This run uses the IHP SG13G2 PDK with a modified .lib file. The gates' delay, capacitance and power values were changed, so the results differ from those of the original IHP SG13G2. The other PDK files (.lef, .gds, wire RC) are unchanged.

<file path="src/rtl/ras_sequencer_pkg.sv">
// Shared constants and state encoding for the return-address stack sequencer.
package ras_sequencer_pkg;

    localparam int ADDR_W = 17;
    localparam int DEPTH  = 16;
    localparam int CNT_W  = 8;

    localparam logic [4:0] DEPTH_MAX = 5'(DEPTH);

    typedef enum logic [1:0] {
        IDLE    = 2'd0,
        SWAP    = 2'd1,
        RECOVER = 2'd2
    } state_t;

endpackage

</file>
<file path="src/rtl/ras_sequencer.sv">
// Turns fetch call/return predictions into call-stack push/pop commands and
// replays stack operations after a flush so the stack realigns with commit.
module ras_sequencer
    import ras_sequencer_pkg::*;
(
    input  logic              clk,
    input  logic              rst,
    input  logic              hci_rdy,
    input  logic              flush,
    input  logic              fetch_call,
    input  logic              fetch_ret,
    input  logic [ADDR_W-1:0] fetch_link,
    input  logic              commit_call,
    input  logic              commit_ret,
    output logic              fetch_stall,
    output logic              stk_in_en,
    output logic              stk_push_mode,
    output logic [ADDR_W-1:0] stk_push_addr,
    input  logic [ADDR_W-1:0] stk_top,
    output logic              pred_valid,
    output logic [ADDR_W-1:0] pred_addr,
    output logic              recovering,
    output logic [4:0]        spec_depth,
    output logic [4:0]        commit_depth
);

    state_t                  state, state_nxt;
    logic [CNT_W-1:0]        spec_cnt, spec_cnt_nxt;
    logic [CNT_W-1:0]        commit_cnt, commit_cnt_nxt;
    logic [4:0]              spec_dep, spec_dep_nxt;
    logic [4:0]              commit_dep, commit_dep_nxt;
    logic [ADDR_W-1:0]       link_q, link_nxt;
    logic signed [CNT_W-1:0] diff;
    logic                    diff_zero, diff_neg;
    logic                    cmd_en, cmd_push, stall;
    logic [ADDR_W-1:0]       cmd_addr;

    // Saturating depth update; simultaneous inc/dec nets to no change.
    function automatic logic [4:0] depth_step(input logic [4:0] d,
                                              input logic inc,
                                              input logic dec);
        logic [4:0] r;
        r = d;
        if (inc && !dec && d < DEPTH_MAX)
            r = d + 5'd1;
        else if (dec && !inc && d != 5'd0)
            r = d - 5'd1;
        return r;
    endfunction

    always_comb begin
        state_nxt      = state;
        spec_cnt_nxt   = spec_cnt;
        commit_cnt_nxt = commit_cnt;
        spec_dep_nxt   = spec_dep;
        commit_dep_nxt = commit_dep;
        link_nxt       = link_q;
        cmd_en         = 1'b0;
        cmd_push       = 1'b0;
        cmd_addr       = '0;
        stall          = (state != IDLE);
        diff           = '0;
        diff_zero      = 1'b1;
        diff_neg       = 1'b0;

        if (hci_rdy) begin
            if (commit_call && !commit_ret)
                commit_cnt_nxt = commit_cnt + CNT_W'(1);
            else if (commit_ret && !commit_call)
                commit_cnt_nxt = commit_cnt - CNT_W'(1);
            commit_dep_nxt = depth_step(commit_dep, commit_call, commit_ret);

            // Distance to committed state, measured after this cycle's commits.
            diff      = $signed(spec_cnt - commit_cnt_nxt);
            diff_zero = (diff == '0);
            diff_neg  = diff[CNT_W-1];

            case (state)
                IDLE: begin
                    if (flush) begin
                        state_nxt = diff_zero ? IDLE : RECOVER;
                    end else if (fetch_call && fetch_ret) begin
                        cmd_en       = 1'b1;
                        spec_cnt_nxt = spec_cnt - CNT_W'(1);
                        spec_dep_nxt = depth_step(spec_dep, 1'b0, 1'b1);
                        link_nxt     = fetch_link;
                        stall        = 1'b1;
                        state_nxt    = SWAP;
                    end else if (fetch_call) begin
                        cmd_en       = 1'b1;
                        cmd_push     = 1'b1;
                        cmd_addr     = fetch_link;
                        spec_cnt_nxt = spec_cnt + CNT_W'(1);
                        spec_dep_nxt = depth_step(spec_dep, 1'b1, 1'b0);
                    end else if (fetch_ret) begin
                        cmd_en       = 1'b1;
                        spec_cnt_nxt = spec_cnt - CNT_W'(1);
                        spec_dep_nxt = depth_step(spec_dep, 1'b0, 1'b1);
                    end
                end
                SWAP: begin
                    if (flush) begin
                        state_nxt = diff_zero ? IDLE : RECOVER;
                    end else begin
                        cmd_en       = 1'b1;
                        cmd_push     = 1'b1;
                        cmd_addr     = link_q;
                        spec_cnt_nxt = spec_cnt + CNT_W'(1);
                        spec_dep_nxt = depth_step(spec_dep, 1'b1, 1'b0);
                        state_nxt    = IDLE;
                    end
                end
                RECOVER: begin
                    // A repeated flush needs nothing extra: the target is already commit.
                    if (diff_zero) begin
                        spec_dep_nxt = commit_dep_nxt;
                        state_nxt    = IDLE;
                    end else if (diff_neg) begin
                        cmd_en       = 1'b1;
                        cmd_push     = 1'b1;
                        spec_cnt_nxt = spec_cnt + CNT_W'(1);
                    end else begin
                        cmd_en       = 1'b1;
                        spec_cnt_nxt = spec_cnt - CNT_W'(1);
                    end
                end
                default: state_nxt = IDLE;
            endcase
        end
    end

    always_ff @(posedge clk or negedge rst) begin
        if (!rst) begin
            state      <= IDLE;
            spec_cnt   <= '0;
            commit_cnt <= '0;
            spec_dep   <= '0;
            commit_dep <= '0;
            link_q     <= '0;
        end else begin
            state      <= state_nxt;
            spec_cnt   <= spec_cnt_nxt;
            commit_cnt <= commit_cnt_nxt;
            spec_dep   <= spec_dep_nxt;
            commit_dep <= commit_dep_nxt;
            link_q     <= link_nxt;
        end
    end

    // Combinational outputs are forced low while reset is held.
    assign stk_in_en     = rst & cmd_en;
    assign stk_push_mode = rst & cmd_push;
    assign stk_push_addr = rst ? cmd_addr : '0;
    assign fetch_stall   = rst & stall;
    assign recovering    = rst & (state == RECOVER);
    assign pred_valid    = rst & (state == IDLE) & ~flush & (spec_dep != 5'd0);
    assign pred_addr     = rst ? stk_top : '0;
    assign spec_depth    = spec_dep;
    assign commit_depth  = commit_dep;

endmodule

</file>
<file path="config.mk">
export PLATFORM = ihp-sg13g2
export DESIGN_NAME = ras_sequencer
export DESIGN_NICKNAME = d
export VERILOG_FILES = /design/src/rtl/ras_sequencer_pkg.sv /design/src/rtl/ras_sequencer.sv
export SDC_FILE = /design/constraint.sdc
export NUM_CORES = 1
export LEC_CHECK = 0
export ABC_CLOCK_PERIOD_IN_PS = 2700
export BUFFER_PORTS_ARGS = -buffer_cell sg13g2_buf_1
export CAP_MARGIN = 5
export CORE_ASPECT_RATIO = 0.5
export CORE_MARGIN = 20
export CORE_UTILIZATION = 55
export CTS_BUF_LIST = sg13g2_buf_8
export CTS_CLUSTER_DIAMETER = 100
export CTS_CLUSTER_SIZE = 4
export DETAILED_ROUTE_END_ITERATION = 10
export LIB_FILES = /design/modified/sg13g2_stdcell_typ_1p20V_25C.lib
export PLACE_DENSITY = 0.89
export SYNTH_ARGS = -nofsm -noshare
export SYNTH_HDL_FRONTEND = slang
export SYNTH_SLANG_ARGS = --single-unit
</file>
<file path="constraint.sdc">
create_clock -name clk -period 2.7 [get_ports clk]
set_clock_uncertainty 0.05 [all_clocks]
set_input_delay 0.405 -clock clk [delete_from_list [all_inputs] [get_ports clk]]
set_output_delay 0.405 -clock clk [all_outputs]
set_load 0.005 [all_outputs]
</file>
<file path="ihp-sg13g2_excerpts/config.mk">
# Excerpt of ihp-sg13g2/config.mk
# The design's config.mk overrides what is set with ?=.
export DONT_USE_CELLS += \
sg13g2_lgcp_1 \
sg13g2_sighold \
sg13g2_slgcp_1 \
sg13g2_dfrbp_2
export IO_PLACER_V ?= Metal2
export IO_PLACER_H ?= Metal3
export MIN_ROUTING_LAYER    ?= Metal2
export MAX_ROUTING_LAYER    ?= Metal5
</file>
<file path="ihp-sg13g2_excerpts/tech.lef">
# Excerpt of ihp-sg13g2/lef/sg13g2_tech.lef
LAYER Metal1
  TYPE ROUTING ;
  DIRECTION HORIZONTAL ;
  PITCH 0.42 ;
  WIDTH 0.16 ;
END Metal1
LAYER Metal2
  TYPE ROUTING ;
  DIRECTION VERTICAL ;
  PITCH 0.48 ;
  WIDTH 0.20 ;
END Metal2
LAYER Metal3
  TYPE ROUTING ;
  DIRECTION HORIZONTAL ;
  PITCH 0.42 ;
  WIDTH 0.20 ;
END Metal3
LAYER Metal4
  TYPE ROUTING ;
  DIRECTION VERTICAL ;
  PITCH 0.48 ;
  WIDTH 0.20 ;
END Metal4
LAYER Metal5
  TYPE ROUTING ;
  DIRECTION HORIZONTAL ;
  PITCH 0.42 ;
  WIDTH 0.20 ;
END Metal5
# Excerpt of ihp-sg13g2/lef/sg13g2_stdcell.lef
SITE CoreSite
  CLASS CORE ;
  SIZE 0.48 BY 3.78 ;
END CoreSite
</file>
<file path="ihp-sg13g2_excerpts/setRC.tcl">
# Excerpt of ihp-sg13g2/setRC.tcl
# Resistance in kohm and capacitance in pF, per um of wire. Final timing uses extracted values instead.
set_layer_rc -layer Metal2 -resistance 2.53519E-03 -capacitance 1.69121E-04
set_layer_rc -layer Metal3 -resistance 1.54329E-03 -capacitance 1.82832E-04
set_layer_rc -layer Metal4 -resistance 6.31424E-04 -capacitance 1.66454E-04
set_layer_rc -layer Metal5 -resistance 6.84051E-04 -capacitance 8.57431E-05
set_wire_rc -signal -resistance 2.07259E-03 -capacitance 1.73072E-04
set_wire_rc -clock -resistance 2.48603E-03 -capacitance 1.44812E-04
</file>
<file path="ihp-sg13g2_excerpts/modified/cells.lib">
/* Modified .lib (not the original IHP SG13G2 values) */
/* An excerpt, not the whole library; the values are the modified ones that the flow read. Cells:
   for some kinds of gate, the type with the most total area after synthesis (run 1). It also covers
   part of the worst setup path after layout (run 1). Some of that path's arcs have their delay
   table, with only the index points near the path's slews and loads. Of an arc's conditions, only
   those that set its delay on the path are kept. Further tables are examples, with their first few
   index points only. Everything else is left out. */
/* /design/modified/sg13g2_stdcell_typ_1p20V_25C.lib (modified) */
library (sg13g2_stdcell_typ_1p20V_25C) {
  delay_model : table_lookup;
  capacitive_load_unit (1,pf);
  leakage_power_unit : "1pW";
  time_unit : "1ns";
  voltage_unit : "1V";
  nom_voltage : 1.2;
  power_lut_template (POWER_7x7ds1) {
    variable_1 : input_transition_time;
    variable_2 : total_output_net_capacitance;
  }
  lu_table_template (TIMING_DELAY_7x7ds1) {
    variable_1 : input_net_transition;
    variable_2 : total_output_net_capacitance;
  }
  power_lut_template (passive_POWER_7x1ds1) {
    variable_1 : input_transition_time;
  }
  cell (sg13g2_a21oi_2) {
    area : 14.5152;
    pin (Y) {
      direction : "output";
      function : "!((A1*A2)+B1)";
      timing () {
        related_pin : "A2";
        timing_sense : negative_unate;
        timing_type : combinational;
        cell_fall (TIMING_DELAY_7x7ds1) {
          index_1 ("0.0186, 0.0966");
          index_2 ("0.001, 0.0468");
          values ( \
            "0.0346163, 0.117236", \
            "0.0583954, 0.149015" \
          );
        }
      }
    }
    pin (A1) {
      direction : "input";
      capacitance : 0.00610369;
    }
    pin (A2) {
      direction : "input";
      capacitance : 0.00638429;
    }
    pin (B1) {
      direction : "input";
      capacitance : 0.00592212;
    }
  }
  cell (sg13g2_a22oi_1) {
    area : 10.8486;
    cell_leakage_power : 170.804;
    pin (Y) {
      direction : "output";
      function : "!((A1*A2)+(B1*B2))";
    }
    pin (A1) {
      direction : "input";
      capacitance : 0.00325879;
    }
    pin (A2) {
      direction : "input";
      capacitance : 0.00325047;
    }
    pin (B1) {
      direction : "input";
      capacitance : 0.00318976;
    }
    pin (B2) {
      direction : "input";
      capacitance : 0.00316616;
    }
  }
  cell (sg13g2_and2_1) {
    area : 9.072;
    cell_leakage_power : 238.065;
    pin (X) {
      direction : "output";
      function : "(A*B)";
      timing () {
        related_pin : "B";
        timing_sense : positive_unate;
        timing_type : combinational;
        cell_fall (TIMING_DELAY_7x7ds1) {
          index_1 ("0.0186, 0.0966");
          index_2 ("0.001, 0.0234, 0.039");
          values ( \
            "0.0866372, 0.166331, 0.215755", \
            "0.137286, 0.218574, 0.268202" \
          );
        }
      }
    }
    pin (A) {
      direction : "input";
      capacitance : 0.00213575;
    }
    pin (B) {
      direction : "input";
      capacitance : 0.00213034;
    }
  }
  cell (sg13g2_buf_1) {
    area : 7.2576;
    cell_leakage_power : 111.42;
    pin (X) {
      direction : "output";
      function : "A";
      timing () {
        related_pin : "A";
        timing_sense : positive_unate;
        timing_type : combinational;
        cell_fall (TIMING_DELAY_7x7ds1) {
          index_1 ("0.0186, 0.0966");
          index_2 ("0.001, 0.0234, 0.039");
          values ( \
            "0.0474285, 0.0971019, 0.128497", \
            "0.0769332, 0.127922, 0.159377" \
          );
        }
      }
    }
    pin (A) {
      direction : "input";
      capacitance : 0.0027387;
    }
  }
  cell (sg13g2_dfrbpq_1) {
    area : 48.9888;
    cell_leakage_power : 821.931;
    pin (Q) {
      direction : "output";
      function : "IQ";
      timing () {
        related_pin : "CLK";
        timing_sense : non_unate;
        timing_type : rising_edge;
        cell_fall (TIMING_DELAY_7x7ds1) {
          index_1 ("0.0186, 0.0966");
          index_2 ("0.001, 0.0234, 0.039");
          values ( \
            "0.225256, 0.305312, 0.355847", \
            "0.280165, 0.360405, 0.41114" \
          );
        }
      }
    }
    pin (CLK) {
      direction : "input";
      capacitance : 0.0026035;
      internal_power () {
        rise_power (passive_POWER_7x1ds1) {
          index_1 ("0.0186, 0.0966");
          values ( \
            "0.0112677, 0.0108737" \
          );
        }
      }
    }
    pin (D) {
      direction : "input";
      capacitance : 0.00133444;
    }
    pin (RESET_B) {
      direction : "input";
      capacitance : 0.00478146;
    }
    ff (IQ,IQN) {
      clear : "RESET_B'";
      clocked_on : "CLK";
      next_state : "D";
    }
  }
  cell (sg13g2_inv_1) {
    area : 5.4432;
    cell_leakage_power : 93.2447;
    pin (Y) {
      direction : "output";
      function : "!(A)";
      timing () {
        related_pin : "A";
        timing_sense : negative_unate;
        timing_type : combinational;
        cell_rise (TIMING_DELAY_7x7ds1) {
          index_1 ("0.0186, 0.0966");
          index_2 ("0.001, 0.0234");
          values ( \
            "0.0207703, 0.0857459", \
            "0.0402317, 0.128653" \
          );
        }
      }
    }
    pin (A) {
      direction : "input";
      capacitance : 0.0025807;
    }
  }
  cell (sg13g2_mux2_1) {
    area : 18.144;
    cell_leakage_power : 305.46;
    pin (X) {
      direction : "output";
      function : "(!S*A0)+(S*A1)";
      internal_power () {
        related_pin : "S";
        rise_power (POWER_7x7ds1) {
          index_1 ("0.0186, 0.0966, 0.174");
          index_2 ("0.001, 0.0234, 0.039");
          values ( \
            "0.00553683, 0.005769, 0.00578577", \
            "0.00548111, 0.00570151, 0.00573713", \
            "0.00546208, 0.00563929, 0.00567686" \
          );
        }
      }
    }
    pin (A0) {
      direction : "input";
      capacitance : 0.00330885;
    }
    pin (A1) {
      direction : "input";
      capacitance : 0.00343269;
    }
    pin (S) {
      direction : "input";
      capacitance : 0.00600987;
    }
  }
  cell (sg13g2_mux2_2) {
    area : 19.9584;
    pin (X) {
      direction : "output";
      function : "(!S*A0)+(S*A1)";
      timing () {
        related_pin : "A0";
        timing_sense : positive_unate;
        timing_type : combinational;
        cell_rise (TIMING_DELAY_7x7ds1) {
          index_1 ("0.174, 0.3294, 0.6408");
          index_2 ("0.001, 0.0468");
          values ( \
            "0.196927, 0.298324", \
            "0.247636, 0.353896", \
            "0.318708, 0.434677" \
          );
        }
      }
    }
    pin (A0) {
      direction : "input";
      capacitance : 0.00329878;
    }
    pin (A1) {
      direction : "input";
      capacitance : 0.00342157;
    }
    pin (S) {
      direction : "input";
      capacitance : 0.00600019;
    }
  }
  cell (sg13g2_nand2_1) {
    area : 7.2576;
    cell_leakage_power : 69.0588;
    pin (Y) {
      direction : "output";
      function : "!(A*B)";
    }
    pin (A) {
      direction : "input";
      capacitance : 0.00294365;
    }
    pin (B) {
      direction : "input";
      capacitance : 0.00303768;
    }
  }
  cell (sg13g2_nand3b_1) {
    area : 12.7008;
    pin (Y) {
      direction : "output";
      function : "!(!A_N*B*C)";
      timing () {
        related_pin : "C";
        timing_sense : negative_unate;
        timing_type : combinational;
        cell_fall (TIMING_DELAY_7x7ds1) {
          index_1 ("0.0966, 0.174, 0.3294");
          index_2 ("0.001, 0.0234, 0.039");
          values ( \
            "0.107379, 0.285958, 0.404039", \
            "0.128432, 0.318815, 0.438433", \
            "0.157818, 0.375323, 0.501732" \
          );
        }
      }
    }
    pin (A_N) {
      direction : "input";
      capacitance : 0.00226701;
    }
    pin (B) {
      direction : "input";
      capacitance : 0.00303255;
    }
    pin (C) {
      direction : "input";
      capacitance : 0.00304964;
    }
  }
  cell (sg13g2_nor2_1) {
    area : 7.2576;
    cell_leakage_power : 148.433;
    pin (Y) {
      direction : "output";
      function : "!(A+B)";
      internal_power () {
        related_pin : "B";
        rise_power (POWER_7x7ds1) {
          index_1 ("0.0186, 0.0966");
          index_2 ("0.001, 0.0234");
          values ( \
            "0.00124528, 0.00147819", \
            "0.00119877, 0.00133699" \
          );
        }
      }
    }
    pin (A) {
      direction : "input";
      capacitance : 0.00255417;
    }
    pin (B) {
      direction : "input";
      capacitance : 0.00245201;
    }
  }
  cell (sg13g2_nor2_2) {
    area : 10.8864;
    pin (Y) {
      direction : "output";
      function : "!(A+B)";
      timing () {
        related_pin : "A";
        timing_sense : negative_unate;
        timing_type : combinational;
        cell_rise (TIMING_DELAY_7x7ds1) {
          index_1 ("0.0966, 0.174");
          index_2 ("0.001, 0.0234");
          values ( \
            "0.0552007, 0.12047", \
            "0.0656396, 0.141442" \
          );
        }
      }
    }
    pin (A) {
      direction : "input";
      capacitance : 0.00487479;
    }
    pin (B) {
      direction : "input";
      capacitance : 0.00470763;
    }
  }
  cell (sg13g2_o21ai_1) {
    area : 9.072;
    cell_leakage_power : 146.902;
    pin (Y) {
      direction : "output";
      function : "!((A1+A2)*B1)";
      timing () {
        related_pin : "B1";
        timing_sense : negative_unate;
        timing_type : combinational;
        when : "(!A1 * A2)";
        cell_rise (TIMING_DELAY_7x7ds1) {
          index_1 ("0.0186, 0.0966, 0.174");
          index_2 ("0.001, 0.0234, 0.039");
          values ( \
            "0.0311914, 0.123597, 0.18582", \
            "0.0594905, 0.175235, 0.23881", \
            "0.0743896, 0.218305, 0.287089" \
          );
        }
      }
    }
    pin (A1) {
      direction : "input";
      capacitance : 0.00286582;
    }
    pin (A2) {
      direction : "input";
      capacitance : 0.00283951;
    }
    pin (B1) {
      direction : "input";
      capacitance : 0.00272819;
    }
  }
  cell (sg13g2_or2_1) {
    area : 9.072;
    pin (X) {
      direction : "output";
      function : "(A+B)";
      timing () {
        related_pin : "B";
        timing_sense : positive_unate;
        timing_type : combinational;
        cell_fall (TIMING_DELAY_7x7ds1) {
          index_1 ("0.0186, 0.0966, 0.174");
          index_2 ("0.001, 0.0234");
          values ( \
            "0.0885968, 0.155319", \
            "0.121516, 0.18913", \
            "0.144864, 0.214038" \
          );
        }
      }
    }
    pin (A) {
      direction : "input";
      capacitance : 0.00222187;
    }
    pin (B) {
      direction : "input";
      capacitance : 0.00206741;
    }
  }
  cell (sg13g2_or3_1) {
    area : 12.7008;
    cell_leakage_power : 145.088;
    pin (X) {
      direction : "output";
      function : "(A+B+C)";
    }
    pin (A) {
      direction : "input";
      capacitance : 0.00233481;
    }
    pin (B) {
      direction : "input";
      capacitance : 0.00227487;
    }
    pin (C) {
      direction : "input";
      capacitance : 0.00216277;
    }
  }
  cell (sg13g2_xnor2_1) {
    area : 14.5152;
    cell_leakage_power : 177.238;
    pin (Y) {
      direction : "output";
      function : "!(A^B)";
      timing () {
        related_pin : "B";
        timing_sense : non_unate;
        timing_type : combinational;
        cell_rise (TIMING_DELAY_7x7ds1) {
          index_1 ("0.0186, 0.0966");
          index_2 ("0.001, 0.0234");
          values ( \
            "0.0405404, 0.154981", \
            "0.0648776, 0.185952" \
          );
        }
      }
    }
    pin (A) {
      direction : "input";
      capacitance : 0.00562179;
    }
    pin (B) {
      direction : "input";
      capacitance : 0.00508831;
    }
  }
}
</file>
The following results are with the modified .lib, not the original.
# --- Yosys cells after proc, flatten, opt, wreduce, memory -nomap -nowiden ---
# Cells that the tools add are included.
totals:
  ff_bits: 45
  latch_bits: 0
  ramBits: 0
  rom_bits: 0
  out_inout_bits: 49
  elab_cells: 105
  n_memories: 0
classes:
  n_addsub: 9
  multipliers: 0
  n_div: 0
  order_cmp: 2
  n_eq_ne: 8
  shift: 0
  n_mux: 55
  n_bitwise: 8
  n_reduce_logical: 17
ops:
  columns: ["op", "count"]
  rows:
  - ["17-bit 2-to-1 mux", 7]
  - ["8-bit 2-to-1 mux", 10]
  - ["5-bit 2-to-1 mux", 10]
  - ["17-bit one-hot mux with 2 select lines", 1]
  - ["8-bit one-hot mux with 3 select lines", 1]
  - ["1-bit 2-to-1 mux", 17]
  - ["8-bit by 1-bit adder with 8-bit output, second input constant", 2]
  - ["8-bit by 1-bit subtractor with 8-bit output, second input constant", 2]
  - ["5-bit one-hot mux with 3 select lines", 1]
  - ["6-bit AND reduction", 2]
  - ["5-bit by 1-bit adder with 5-bit output, second input constant", 2]
  - ["5-bit less-than comparator, second input constant", 2]
  - ["2-bit 2-to-1 mux", 5]
  - ["5-bit nonzero test", 2]
  - ["5-bit by 1-bit subtractor with 5-bit output, second input constant", 2]
  - ["8-bit zero test", 1]
  - ["2-bit != test, second input constant", 4]
  - ["8-bit subtractor", 1]
  - ["1-bit bitwise AND", 7]
  - ["1-bit one-hot mux with 3 select lines", 2]
  - ["2-bit one-hot mux with 3 select lines", 1]
  - ["1-bit logical AND", 5]
  - ["4-bit != test, second input constant", 1]
  - ["4-bit AND reduction", 1]
  - ["9 further kinds", 10]

# --- Logic depth before layout (Yosys ltp) ---
# Gate-level depths: netlist (run 1).
logic_depth:
  depth_word: 11
  mapped_depth: 18

# --- Worst setup path before layout (run 1) ---
# No wires, ideal clock.
synth_timing:
  kind: "input-to-output"
  startpoint: "in commit_ret"
  endpoint: "out stk_in_en"
  t_arrival_ps: 1998
  setup_slack_ps: 247
  cell_stages: 15
  path_buffers: 4
  path_cell_list: "buf_4 -> nor2b_1 -> buf_4 -> and3_1 -> buf_4 -> a22oi_1 -> mux2_1 -> nand3b_1 -> a21oi_1 -> or4_1 -> a21o_1 -> o21ai_1 -> buf_2 -> a21oi_2 -> and2_1"
synth_between:
  elab_chain_cells: 10
synth_lines:
  columns: ["element", "line_no", "text"]
  rows:
  - ["start, declared", "ras_sequencer.sv:14", "input logic commit_ret,"]
  - ["1-bit logical AND or 1-bit zero test (tied branches)", "ras_sequencer.sv:69, ras_sequencer.sv:67", null]
  - ["8-bit 2-to-1 mux or 1-bit logical AND (tied branches)", "ras_sequencer.sv:69, ras_sequencer.sv:67", null]
  - ["8-bit 2-to-1 mux *", "ras_sequencer.sv:67", "if (commit_call && !commit_ret)"]
  - ["8-bit 2-to-1 mux *", "ras_sequencer.sv:66", "if (hci_rdy) begin"]
  - ["8-bit subtractor *", "ras_sequencer.sv:74", "diff = $signed(spec_cnt - commit_cnt_nxt);"]
  - ["8-bit zero test *", "ras_sequencer.sv:75", "diff_zero = (diff == '0);"]
  - ["1-bit 2-to-1 mux *", "ras_sequencer.sv:115", "if (diff_zero) begin"]
  - ["1-bit one-hot mux with 3 select lines *", "ras_sequencer.sv:78", "case (state)"]
  - ["1-bit 2-to-1 mux *", "ras_sequencer.sv:66", null]
  - ["1-bit bitwise AND *", "ras_sequencer.sv:151", "assign stk_in_en = rst & cmd_en;"]
  - ["end, declared", "ras_sequencer.sv:16", "output logic stk_in_en,"]
# Every way passes the cells marked *; elsewhere a longest branch is shown, timed or not. The select of a mux whose other input is x is not followed.

# --- Worst setup path after layout (run 1) ---
layout_timing:
  startpoint: "reg commit_cnt[1]"
  endpoint: "out stk_in_en"
layout_between:
  elab_chain_cells: 10
layout_lines:
  columns: ["element", "line_no", "text"]
  rows:
  - ["start, declared", "ras_sequencer.sv:29", "logic [CNT_W-1:0] commit_cnt, commit_cnt_nxt;"]
  - ["start signal, assigned", "ras_sequencer.sv:143", "commit_cnt <= commit_cnt_nxt;"]
  - ["8-bit by 1-bit subtractor with 8-bit output", "ras_sequencer.sv:70", "commit_cnt_nxt = commit_cnt - CNT_W'(1);"]
  - ["8-bit 2-to-1 mux", "ras_sequencer.sv:69", "else if (commit_ret && !commit_call)"]
  - ["8-bit 2-to-1 mux *", "ras_sequencer.sv:67", null]
  - ["8-bit 2-to-1 mux *", "ras_sequencer.sv:66", null]
  - ["8-bit subtractor *", "ras_sequencer.sv:74", null]
  - ["8-bit zero test *", "ras_sequencer.sv:75", null]
  - ["1-bit 2-to-1 mux *", "ras_sequencer.sv:115", null]
  - ["1-bit one-hot mux with 3 select lines *", "ras_sequencer.sv:78", null]
  - ["1-bit 2-to-1 mux *", "ras_sequencer.sv:66", null]
  - ["1-bit bitwise AND *", "ras_sequencer.sv:151", null]
# Marked as above.

# --- Use of the excerpt's cells after synthesis (run 1) ---
synth_cell_usage:
  columns: ["cell_type", "count", "total_area_um2"]
  rows:
  - ["dfrbpq_1", 45, 2204.5]
  - ["mux2_1", 30, 544.3]
  - ["nor2_1", 65, 471.7]
  - ["a22oi_1", 40, 433.9]
  - ["o21ai_1", 41, 372.0]
  - ["xnor2_1", 22, 319.3]
  - ["and2_1", 32, 290.3]
  - ["nand2_1", 37, 268.5]
  - ["buf_1", 32, 232.2]
  - ["inv_1", 14, 76.2]
  - ["or3_1", 5, 63.5]
  - ["nand3b_1", 4, 50.8]
  - ["or2_1", 4, 36.3]
  - ["mux2_2", 1, 20.0]
  - ["a21oi_2", 1, 14.5]
  - ["other types (21)", 139, 1614.8]
  - ["total", 512, 7013.0]

# --- Worst setup path after layout (run 1), arc by arc ---
# With extracted wires. A load is pins plus wire; the timer also models wire resistance, so a delay can differ from the table's value at that load.
layout_path_start:
  kind: "reg-to-output"
  launch_clock_arrival_ns: 0.1567
layout_arcs:
  columns: ["cell_type", "arc", "edges", "wire_delay_in_ns", "input_transition_ns", "fanout", "output_load_pF", "cell_delay_ns", "t_out_ns"]
  rows:
  - ["dfrbpq_1", "CLK->Q", "rise->fall", 0.0000, 0.0247, 2, 0.0066, 0.2495, 0.4062]
  - ["buf_1", "A->X", "fall->fall", 0.0000, 0.0430, 5, 0.0264, 0.1128, 0.5190]
  - ["or2_1", "B->X", "fall->fall", 0.0001, 0.0791, 3, 0.0153, 0.1570, 0.6761]
  - ["nor3_2", "B->Y", "fall->rise", 0.0001, 0.0658, 6, 0.0277, 0.1763, 0.8525]
  - ["mux2_2", "A0->X", "rise->rise", 0.0004, 0.1810, 2, 0.0100, 0.2193, 1.0722]
  - ["xnor2_1", "B->Y", "rise->rise", 0.0001, 0.0555, 3, 0.0120, 0.1099, 1.1822]
  - ["nand3b_1", "C->Y", "rise->fall", 0.0001, 0.1105, 2, 0.0132, 0.2098, 1.3921]
  - ["nor2_2", "A->Y", "fall->rise", 0.0001, 0.1735, 2, 0.0091, 0.0930, 1.4851]
  - ["or4_1", "B->X", "rise->rise", 0.0001, 0.0618, 2, 0.0078, 0.1137, 1.5989]
  - ["nand4_1", "C->Y", "rise->fall", 0.0000, 0.0456, 1, 0.0045, 0.1466, 1.7455]
  - ["o21ai_1", "B1->Y", "fall->rise", 0.0001, 0.1301, 1, 0.0045, 0.0860, 1.8316]
  - ["buf_2", "A->X", "rise->rise", 0.0000, 0.1015, 2, 0.0166, 0.1073, 1.9389]
  - ["a21oi_2", "A2->Y", "rise->fall", 0.0004, 0.0419, 2, 0.0098, 0.0580, 1.9974]
  - ["and2_1", "B->X", "fall->fall", 0.0001, 0.0593, 1, 0.0029, 0.1199, 2.1173]
  - ["buf_1", "A->X", "fall->fall", 0.0000, 0.0319, 1, 0.0084, 0.0688, 2.1862]
layout_capture:
  t_arrival_ns: 2.1863
  required_time_ns: 2.2450
  setup_slack_ns: 0.0587

The following results are with the modified .lib, not the original.
==> results of run 1 <==
==> kinds of logic (layout without fill, tap and decap cells) <==
family / count (synthesis) / after routing / share of synthesized area [%]
AOI/OAI and AO/OA: 115 / 115 / 16.87
xor gates and xnor gates: 28 / 28 / 5.795
buffers and inverters: 60 / 186 / 7.891
DFF: 45 / 45 / 31.43
muxes: 33 / 33 / 9.133
and+or+nand+nor: 231 / 231 / 28.87
==> cell type report <==
| cell class | instances | area share [%] |
|---|---|---|
| clock buffer | 9 | 2.650 |
| clock inverter | 3 | 0.2039 |
| inverter | 14 | 0.9513 |
| multi-input combinational | 407 | 53.70 |
| sequential | 45 | 27.57 |
| timing repair buffer | 160 | 14.93 |
==> critical path: stages (launching register included) <==
cell and delay [ns]:
dfrbpq_1 0.25, buf_1 0.11, or2_1 0.16, nor3_2 0.18, mux2_2 0.22, xnor2_1 0.11, nand3b_1 0.21, nor2_2 0.09
or4_1 0.11, nand4_1 0.15, o21ai_1 0.09, buf_2 0.11, a21oi_2 0.06, and2_1 0.12, buf_1 0.07
==> stage by stage <==
step | std cells | area, sq um | hold WS (ns) | worst slack [ns] | util [%]
2_1_floorplan | 512 | 7014 | 0.3094 | 0.2468 | -
3_3_place_gp | 615 | 7639 | 0.3252 | 0.07049 | 63.40
3_5_place_dp | 615 | 7639 | 0.3247 | -0.04030 | 63.40
4_1_cts | 628 | 7876 | 0.3351 | 0.01947 | 65.38
5_1_grt | 638 | 8011 | 0.3601 | -0.1285 | 66.49
6_report | 638 | 8011 | 0.3341 | 0.05868 | 66.49
==> power by group <==
group	switching (W)	internal (W)	total, W
clock	0.000177	0.000143	0.000320
sequential	0.000185	0.00133	0.00151
combinational	0.000925	0.000532	0.00146
==> flip-flops by register name, summed over array words and instances, names as in the netlist <==
signal and flops:
commit_cnt 8, commit_depth 5, link_q 17, spec_cnt 8, spec_depth 5, state 2
==> placed cells by master (no fill, tap or decap), types with 4 or more instances in the layout <==
cell      count
buf_1       147
nor2_1       64
dfrbpq_1     43
o21ai_1      41
a22oi_1      40
nand2_1      36
and2_1       31
mux2_1       30
xnor2_1      22
a21oi_1      18
inv_1        17
nor3_1       17
nand3_1      17
nand2b_1     12
nor2b_1      12
buf_2        11
buf_8         9
a21o_1        7
a221oi_1      7
xor2_1        6
nor4_1        5
or3_1         5
or2_1         4
nand4_1       4
nand3b_1      4
==> metal layers <==
| metal | up-vias | share of wire, % | GRT usage [%] |
|---|---|---|---|
| Metal1 | 2070 | - | - |
| Metal2 | 1870 | 49 | 19.92 |
| Metal5 | - | 0 | 0 |
| Metal3 | 163 | 46 | 13.56 |
| Metal4 | 0 | 4.9 | 0.2488 |
==> repair_timing <==
item	CTS	global route
gates resized for setup	1	18
setup endpoints to repair	1	13
pin swaps	1	15
setup buffers	1	11
==> worst max path at each step <==
stage                   to  cells after the start  slack [ns]          start
3_3_place_gp   spec_cnt[2]                     17        0.07    commit_call
4_1_cts          stk_in_en                     13        0.02  commit_cnt[4]
5_1_grt          stk_in_en                     14       -0.13  commit_cnt[1]
2_1_floorplan    stk_in_en                     15        0.25     commit_ret
6_report         stk_in_en                     14        0.06  commit_cnt[1]
3_5_place_dp   spec_cnt[2]                     17       -0.04    commit_call
==> results.md, run 1 <==
- Syn nets: 554
- CTS tree: built
- Most area-hungry cell type in the Yosys netlist: dfrbpq_1
- FF-to-FF setup slack: 0.12 ns
- Routed length per placed instance: 24.04 microns
- Worst reg2reg endpoint: spec_cnt[2]
- Unrepaired setup endpoints after global routing: true
- Metal3 wire len: 7.117 mm
- Crit Path Class: reg -> out
- Initial Util: 58.22%
- CTS max path bufs: 2
- Fillers: 591
- Area Growth Syn to Fin: 14.20%
- First-pass GRT wire length: 23.44 mm
- Synth warnings: 1
- Final Cycle Share: 97.83%
- Worst skew pair latency: 0.16 ns
- CP endpoint kind: output port
- WL Metal4: 751 microns
- F_max: 0.3786 GHz
- Commonest cells in the netlist: nor2_1 (65), dfrbpq_1 (45), o21ai_1 (41), a22oi_1 (40), nand2_1 (37)
- Die area: 23940 sq um
- Initial antenna violation count: 0
- Primary FF master, synth: dfrbpq_1
- Min Clock Period, post-route: 2.641 ns
- Sequential share of the synthesized area: 31.43%
- Crit path DAT: 2.19 ns
- Worst-Margin Slew: 0.6003 ns
- Yosys cell types: 36
- Synth top area share: 31.43%
- Antenna cells: 0
- Hold Crit Endpoint: commit_cnt[7]
- Register area: 2208 sq um
- Metal2 WL: 7.467 mm
- Gr usage total: 8.232%
- Die X: 199.7 microns
- Post-Syn Instances: 512
- # clock sinks: 45
- DR iter-0 viols: 324
- Row cnt: 20
- Global route overflow: 0
- Final total power: 0.003290 W
- Peak VDD IR: 0.005085 V
- Fin. Hold Viols: 0
- CTS clk-pin slew, worst paths: 0.02 ns
- PortBufs: 90
- Largest net degree at the start of global routing: 9
- Relative slew margins: 76.06%
- Vias per cell: 6.431
- # DRC: 0
- TritonCTS Buffers: 9
- Min-Delay Startpoint: commit_cnt[7]
- Share of layout cells above drive strength 1: 6.113%
- Max-cap check violation count: 0
- Area of the multi-input gates: 4302 sq um
- Cts hold-fix bufs: 0
- Sum Neg Setup Slack: 0 ns
- Maximum fanout along the worst path: 6
- Synthesized area: 7014 sq um
- Core area: 12050 sq um
- Vias: 4103
- Register bit total from synthesis: 45
- Nets: 679
- R2r worst-path depth: 16
- Max-fanout violation count: 0
- Ports: 91
- CTS root buffer: buf_8
- Gpl congestion: 0.5497
- Count leader, synth: nor2_1
- Antenna violation net count after detailed routing: 0
- Vias in the first global route: 3820
- Hold depth: 1
- DR pass1 iterations: 4
- Syn_area_per_cell: 13.70 sq um
- Area contributors post-synth: dfrbpq_1 (31%), mux2_1 (7.8%), nor2_1 (6.7%), a22oi_1 (6.2%), o21ai_1 (5.3%)
- Status: finished, final reports clean
- Worst Setup Start Kind: flop
- # Taps: 0
- Chip Height: 119.9 microns
- Final wirelength: 15.34 mm
- Worst reg2reg path startpoint: commit_cnt[1]
- H-tree Lvls: 3
- Static leakage: 350.5 nW
- Hold Path Class: reg -> reg
- Power per cell area: 410.8 nW/um^2
- WP data required: 2.25 ns
- Hpwl dp: 12.08 mm
- Max-slew violations: 0
- Final setup vio count: 0
Note: power is estimated with default switching activity, not from simulation.
==> inputs of run 2 (changes only) <==
--- a/config.mk
+++ b/config.mk
@@ -15,6 +15,7 @@
 export CTS_CLUSTER_DIAMETER = 100
 export CTS_CLUSTER_SIZE = 4
 export DETAILED_ROUTE_END_ITERATION = 10
+export GPL_TIMING_DRIVEN = 0
 export LIB_FILES = /design/modified/sg13g2_stdcell_typ_1p20V_25C.lib
 export PLACE_DENSITY = 0.89
 export SYNTH_ARGS = -nofsm -noshare
The following results are with the modified .lib, not the original.
==> results.md, run 2 (same netlist as run 1, synthesis figures left out) <==
- Area Growth Syn to Fin: 20.15%
- Static leakage: 327.8 nW
- Final WS setup: -0.005470 ns
- Max-slew violations: 0
- Global route overflow: 0
- Min Clock Period, post-route: 2.705 ns
- Initial antenna violation count: 0
- Hpwl dp: 12.98 mm
- Register area: 2208 sq um
- Unrepaired setup endpoints after global routing: true
- Initial Util: 58.22%
- Relative slew margins: 89.12%
- # DRC: 0
- Total placed cells including tap cells: 644
- Top Registers: link_q x17, commit_cnt x8, spec_cnt x8
- Nets: 720
- Routed length per placed instance: 24.65 microns
- Final Cycle Share: 100.2%
- Final wirelength: 16.74 mm
- CTS tree: built
- Cts hold-fix bufs: 0
- Ports: 91
- Final setup vio count: 1
- DR iter-0 viols: 329
- Peak VDD IR: 0.009214 V
- Die X: 199.7 microns
- Share of layout cells above drive strength 1: 7.511%
- Antenna violation net count after detailed routing: 0
- Area of the multi-input gates: 4300 sq um
- CP endpoint kind: output port
- Vias in the first global route: 4167
- DR pass1 iterations: 4
- # Taps: 0
- Die area: 23940 sq um
- Biggest register: link_q
- Final total power: 0.003429 W
- Power per cell area: 406.9 nW/um^2
- PortBufs: 88
- Crit path DAT: 2.25 ns
- Worst skew pair latency: 0.17 ns
- TritonCTS Buffers: 9
- Largest net degree at the start of global routing: 9
- Sum Neg Setup Slack: -0.005470 ns
- Status: complete, but fails checks
- F_max: 0.3696 GHz
- Crit Path Class: in -> out
- WP data required: 2.25 ns
- Vias per cell: 6.280
- Fillers: 567
- Most frequent cells in the layout: buf_1 (175), nor2_1 (65), dfrbpq_1 (43), o21ai_1 (41), a22oi_1 (40)
- Core area: 12050 sq um
- Gr usage total: 9.383%
- Post-Layout Cell Count: 679
- Maximum fanout along the worst path: 8
- Hold Path Class: reg -> reg
- Max-fanout violation count: 0
- Antenna cells: 0
- CTS root buffer: buf_8
- First-pass GRT wire length: 26.38 mm
- Worst-Margin Slew: 0.2729 ns
- Gpl congestion: 0.5541
- Fin. Hold Viols: 0
- Failing checks: negative setup slack
- Vias: 4264
- CTS clk-pin slew, worst paths: 0.03 ns
- Max-cap check violation count: 0
- CTS max path bufs: 2
- Row cnt: 20
- # clock sinks: 45
- H-tree Lvls: 3
- Max reg flops: 17
- Commonest non-fill, non-tap cell in the layout: buf_1
- Chip Height: 119.9 microns
- Worst Setup Start Kind: primary input
run 2: cell types whose count changed in the layout (fill, tap and decap cells not counted), sizes merged:
cell  change
buf      +41
run 2: worst max-delay path, cell delays in order:
cell	delay [ns]
buf_4	0.07
nor2b_2	0.09
buf_4	0.09
buf_8	0.07
and3_1	0.17
buf_4	0.10
mux2_2	0.14
xnor2_1	0.11
and2_1	0.20
o21ai_1	0.10
buf_2	0.08
buf_1	0.06
a21o_1	0.09
o21ai_1	0.12
buf_2	0.11
a21oi_2	0.06
and2_1	0.11
buf_2	0.07
run 2: metrics by stage:
step / utilization, % / instance area (sq um) / setup slack (ns) / hold WS [ns]
2_1_floorplan: - / 7014 / 0.2468 / 0.3094
3_3_place_gp: 63.52 / 7653 / -0.1637 / 0.3237
3_5_place_dp: 66.17 / 7972 / -0.6180 / 0.3247
4_1_cts: 69.73 / 8401 / -0.004754 / 0.3358
5_1_grt: 69.95 / 8428 / -0.1410 / 0.3709
6_report: 69.95 / 8428 / -0.005470 / 0.3380
run 2: repair_timing:
item | 4_1_cts | 5_1_grt
pin swaps | 12 | 13
cloned | 0 | 0
endpoints found under the setup margin | 13 | 13
gates resized for setup | 26 | 13
setup buffers | 17 | 13
endpoints found under the hold margin | 0 | 0
run 2: power by group:
group	internal, W	switching [W]
clock network	0.000143	0.000191
logic	0.000593	0.00102
registers	0.00133	0.000150
total	0.00206	0.00136
run 2: final timing paths:
kind / from / to / slack, ns / cells past startpoint
hold / removal: commit_cnt[7] / commit_cnt[7] / 0.34 / 1
setup / recovery: commit_call / stk_in_en / -0.005 / 18
setup reg to reg: commit_cnt[0] / spec_cnt[2] / 0.06 / 16
min in group asynchronous: rst / spec_cnt[2] / 0.58 / 2
max in group asynchronous: rst / spec_cnt[1] / 1.49 / 4
hold reg to reg: commit_cnt[7] / commit_cnt[7] / 0.34 / 1
run 2: area by class of cell:
type | instances | share of cell area, %
Timing Repair Buffer | 158 | 14.55
Buffer | 43 | 4.586
Multi-Input combinational cell | 407 | 51.02
Clock inverter | 3 | 0.1938
Clock buffer | 9 | 2.519
Inverter | 14 | 0.9257
Sequential cell | 45 | 26.20
run 2: routing by layer:
metal	share of wire, %	routed length (microns)	vias to the layer above	GRT usage [%]
Metal1	-	-	2163	-
Metal2	49	8187	1913	22.62
Metal3	45	7553	186	15.40
Metal4	5.9	989	2	0.4402
Metal5	0.030	5	-	0
==> inputs of run 3 (changes only) <==
--- a/config.mk
+++ b/config.mk
@@ -5,11 +5,10 @@
 export SDC_FILE = /design/constraint.sdc
 export NUM_CORES = 1
 export LEC_CHECK = 0
-export ABC_CLOCK_PERIOD_IN_PS = 2700
+export ABC_CLOCK_PERIOD_IN_PS = 2900
 export BUFFER_PORTS_ARGS = -buffer_cell sg13g2_buf_1
 export CAP_MARGIN = 5
 export CORE_ASPECT_RATIO = 0.5
-export CORE_MARGIN = 20
 export CORE_UTILIZATION = 55
 export CTS_BUF_LIST = sg13g2_buf_8
 export CTS_CLUSTER_DIAMETER = 100
==> constraint.sdc (replaced) <==
create_clock -name clk -period 2.9 [get_ports clk]
set_clock_uncertainty 0.05 [all_clocks]
set_input_delay 0.435 -clock clk [delete_from_list [all_inputs] [get_ports clk]]
set_output_delay 0.435 -clock clk [all_outputs]
set_load 0.005 [all_outputs]
The following results are with the modified .lib, not the original.
==> results.md, run 3 (same netlist as run 1, synthesis figures left out) <==
- Worst skew pair latency: 0.16 ns
- Initial Util: 58.22%
- Die X: 194.7 microns
- Design Area, Final: 8408 sq um
- Pint: 0.001975 W
- Worst-Margin Slew: 0.2896 ns
- Vias in the first global route: 4171
- Share of layout cells above drive strength 1: 6.399%
- CP endpoint kind: output port
- Routed length per placed instance: 24.65 microns
- Hold Path Class: reg -> reg
- Max-slew violations: 0
- Ports: 91
- PortBufs: 88
- Clk network pwr share: 9.3%
- Hpwl dp: 12.94 mm
- Cts hold-fix bufs: 0
- Initial antenna violation count: 0
- Row cnt: 20
- Placed Instance Area: 7965 sq um
- Register area: 2208 sq um
- Max-fanout violation count: 0
- Vias per cell: 6.454
- Max-cap check violation count: 0
- WP data required: 2.41 ns
- Top Registers: link_q x17, commit_cnt x8, spec_cnt x8
- Comb pwr share: 48.2%
- DR iter-0 viols: 383
- First-pass GRT wire length: 26.29 mm
- Static leakage: 331.0 nW
- Worst Setup Start Kind: primary input
- Flop pwr share: 42.5%
- Switching Power: 0.001268 W
- Final Cycle Share: 97.76%
- Antenna violation net count after detailed routing: 0
- Commonest non-fill, non-tap cell in the layout: buf_1
- Worst reg2reg endpoint: spec_cnt[4]
- Fillers: 572
- Peak VDD IR: 0.005543 V
- Chip Height: 114.9 microns
- Gr usage total: 9.953%
- Area Growth Syn to Fin: 19.87%
- R2r worst-path depth: 18
- DR pass1 iterations: 4
- Worst reg2reg path startpoint: commit_cnt[0]
- Final cell utilization of the core: 69.79%
- Min Clock Period, post-route: 2.835 ns
- CTS root buffer: buf_8
- Most frequent cells in the layout: buf_1 (171), nor2_1 (64), dfrbpq_1 (43), o21ai_1 (41), a22oi_1 (40)
- Maximum fanout along the worst path: 8
- Status: finished, final reports clean
- Max reg flops: 17
- Largest net degree at the start of global routing: 9
- # DRC: 0
- Final wirelength: 16.56 mm
- Antenna cells: 0
- Net switching fraction of the power: 39.08%
- # Taps: 0
- CTS tree: built
- CTS clk-pin slew, worst paths: 0.03 ns
- CTS max path bufs: 2
- Hold Crit Endpoint: commit_cnt[7]
- F_max: 0.3527 GHz
- Die area: 22360 sq um
- Gpl congestion: 0.5826
- Relative slew margins: 88.45%
- Fin. Hold Viols: 0
- Biggest register: link_q
- Area of the multi-input gates: 4273 sq um
- Final setup vio count: 0
- H-tree Lvls: 3
- WL Metal4: 1.275 mm
- FF-to-FF setup slack: 0.16 ns
- Global route overflow: 0
- Core area: 12050 sq um
- Vias: 4337
- Crit Path Class: in -> out
- Hold depth: 1
- # clock sinks: 45
- Nets: 713
- Crit path DAT: 2.35 ns
- Min-Delay Startpoint: commit_cnt[7]
- Metal3 wire len: 7.102 mm
- Metal2 WL: 8.077 mm
- Unrepaired setup endpoints after global routing: true
- Power per cell area: 385.7 nW/um^2
- TritonCTS Buffers: 9
## run 3: cell count changes in the layout (fill, tap and decap cells not counted), sizes merged
cell | before | now
buf | 210 | 203
## run 3: cell type report
| class | count | area share [%] |
|---|---|---|
| inverters | 14 | 0.9063 |
| clock inverters | 3 | 0.1942 |
| repair buffers | 150 | 14.42 |
| clock buffers | 9 | 2.525 |
| plain buffers | 44 | 4.877 |
| flip-flops and latches | 45 | 26.26 |
| multi-input cells | 407 | 50.82 |
## run 3: power groups by stage
stage / Clock, W / Combinational, W / Sequential (W)
after floorplan: 0 / 0.00102 / 0.00135
after global placement: 0 / 0.00127 / 0.00137
after detailed placement: 0 / 0.00139 / 0.00138
after CTS: 0.000306 / 0.00147 / 0.00137
after global routing: 0.000330 / 0.00173 / 0.00140
final: 0.000302 / 0.00156 / 0.00138
## run 3: routing by layer
layer / vias up / share of wire [%] / global-route usage (%)
Metal5: - / 0.65 / 0.04608
Metal3: 260 / 43 / 14.79
Metal2: 1916 / 49 / 26.27
Metal4: 12 / 7.7 / 0.5752
Metal1: 2149 / - / -
## run 3: stage by stage
| step | setup WS (ns) | hold WS, ns | cells | total power, W | TNS, ns |
|---|---|---|---|---|---|
| floorplan | 0.3868 | 0.3094 | 512 | 0.002367 | 0 |
| global placement | -0.009834 | 0.3260 | 600 | 0.002647 | -0.01422 |
| detailed placement | -0.4279 | 0.3244 | 643 | 0.002769 | -3.274 |
| CTS | 0.007465 | 0.3407 | 662 | 0.003148 | 0 |
| global route | -0.1477 | 0.3449 | 672 | 0.003461 | -0.6356 |
| finish | 0.06487 | 0.3390 | 672 | 0.003243 | 0 |
## run 3: worst max-delay path by stage
stage                                to          start  depth (start not counted)  slack [ns]
after floorplan               stk_in_en     commit_ret                         15        0.39
after global placement    stk_push_mode    commit_call                         15       -0.01
after detailed placement  stk_push_mode    commit_call                         17       -0.43
after CTS                 stk_push_mode  commit_cnt[1]                         19       0.007
after global routing          stk_in_en  commit_cnt[0]                         16       -0.15
final                     stk_push_mode    commit_call                         19        0.06
## run 3: timing repair
action                     4_1_cts  5_1_grt
pin swaps                        5       11
hold endpoints to repair         0        0
setup buffers                    7       12
setup endpoints to repair       13       13
gates resized for setup         13       17
## run 3: worst max-delay path: stages
cell	delay (ns)
buf_2	0.07
nor2b_2	0.09
buf_4	0.09
buf_8	0.07
and3_1	0.17
buf_4	0.10
mux2_2	0.14
xnor2_1	0.12
nand3b_1	0.19
a21oi_1	0.12
buf_1	0.10
nor4_2	0.04
a22oi_1	0.08
xor2_1	0.16
buf_8	0.10
buf_16	0.06
nand2_2	0.07
a21oi_2	0.07
buf_2	0.07
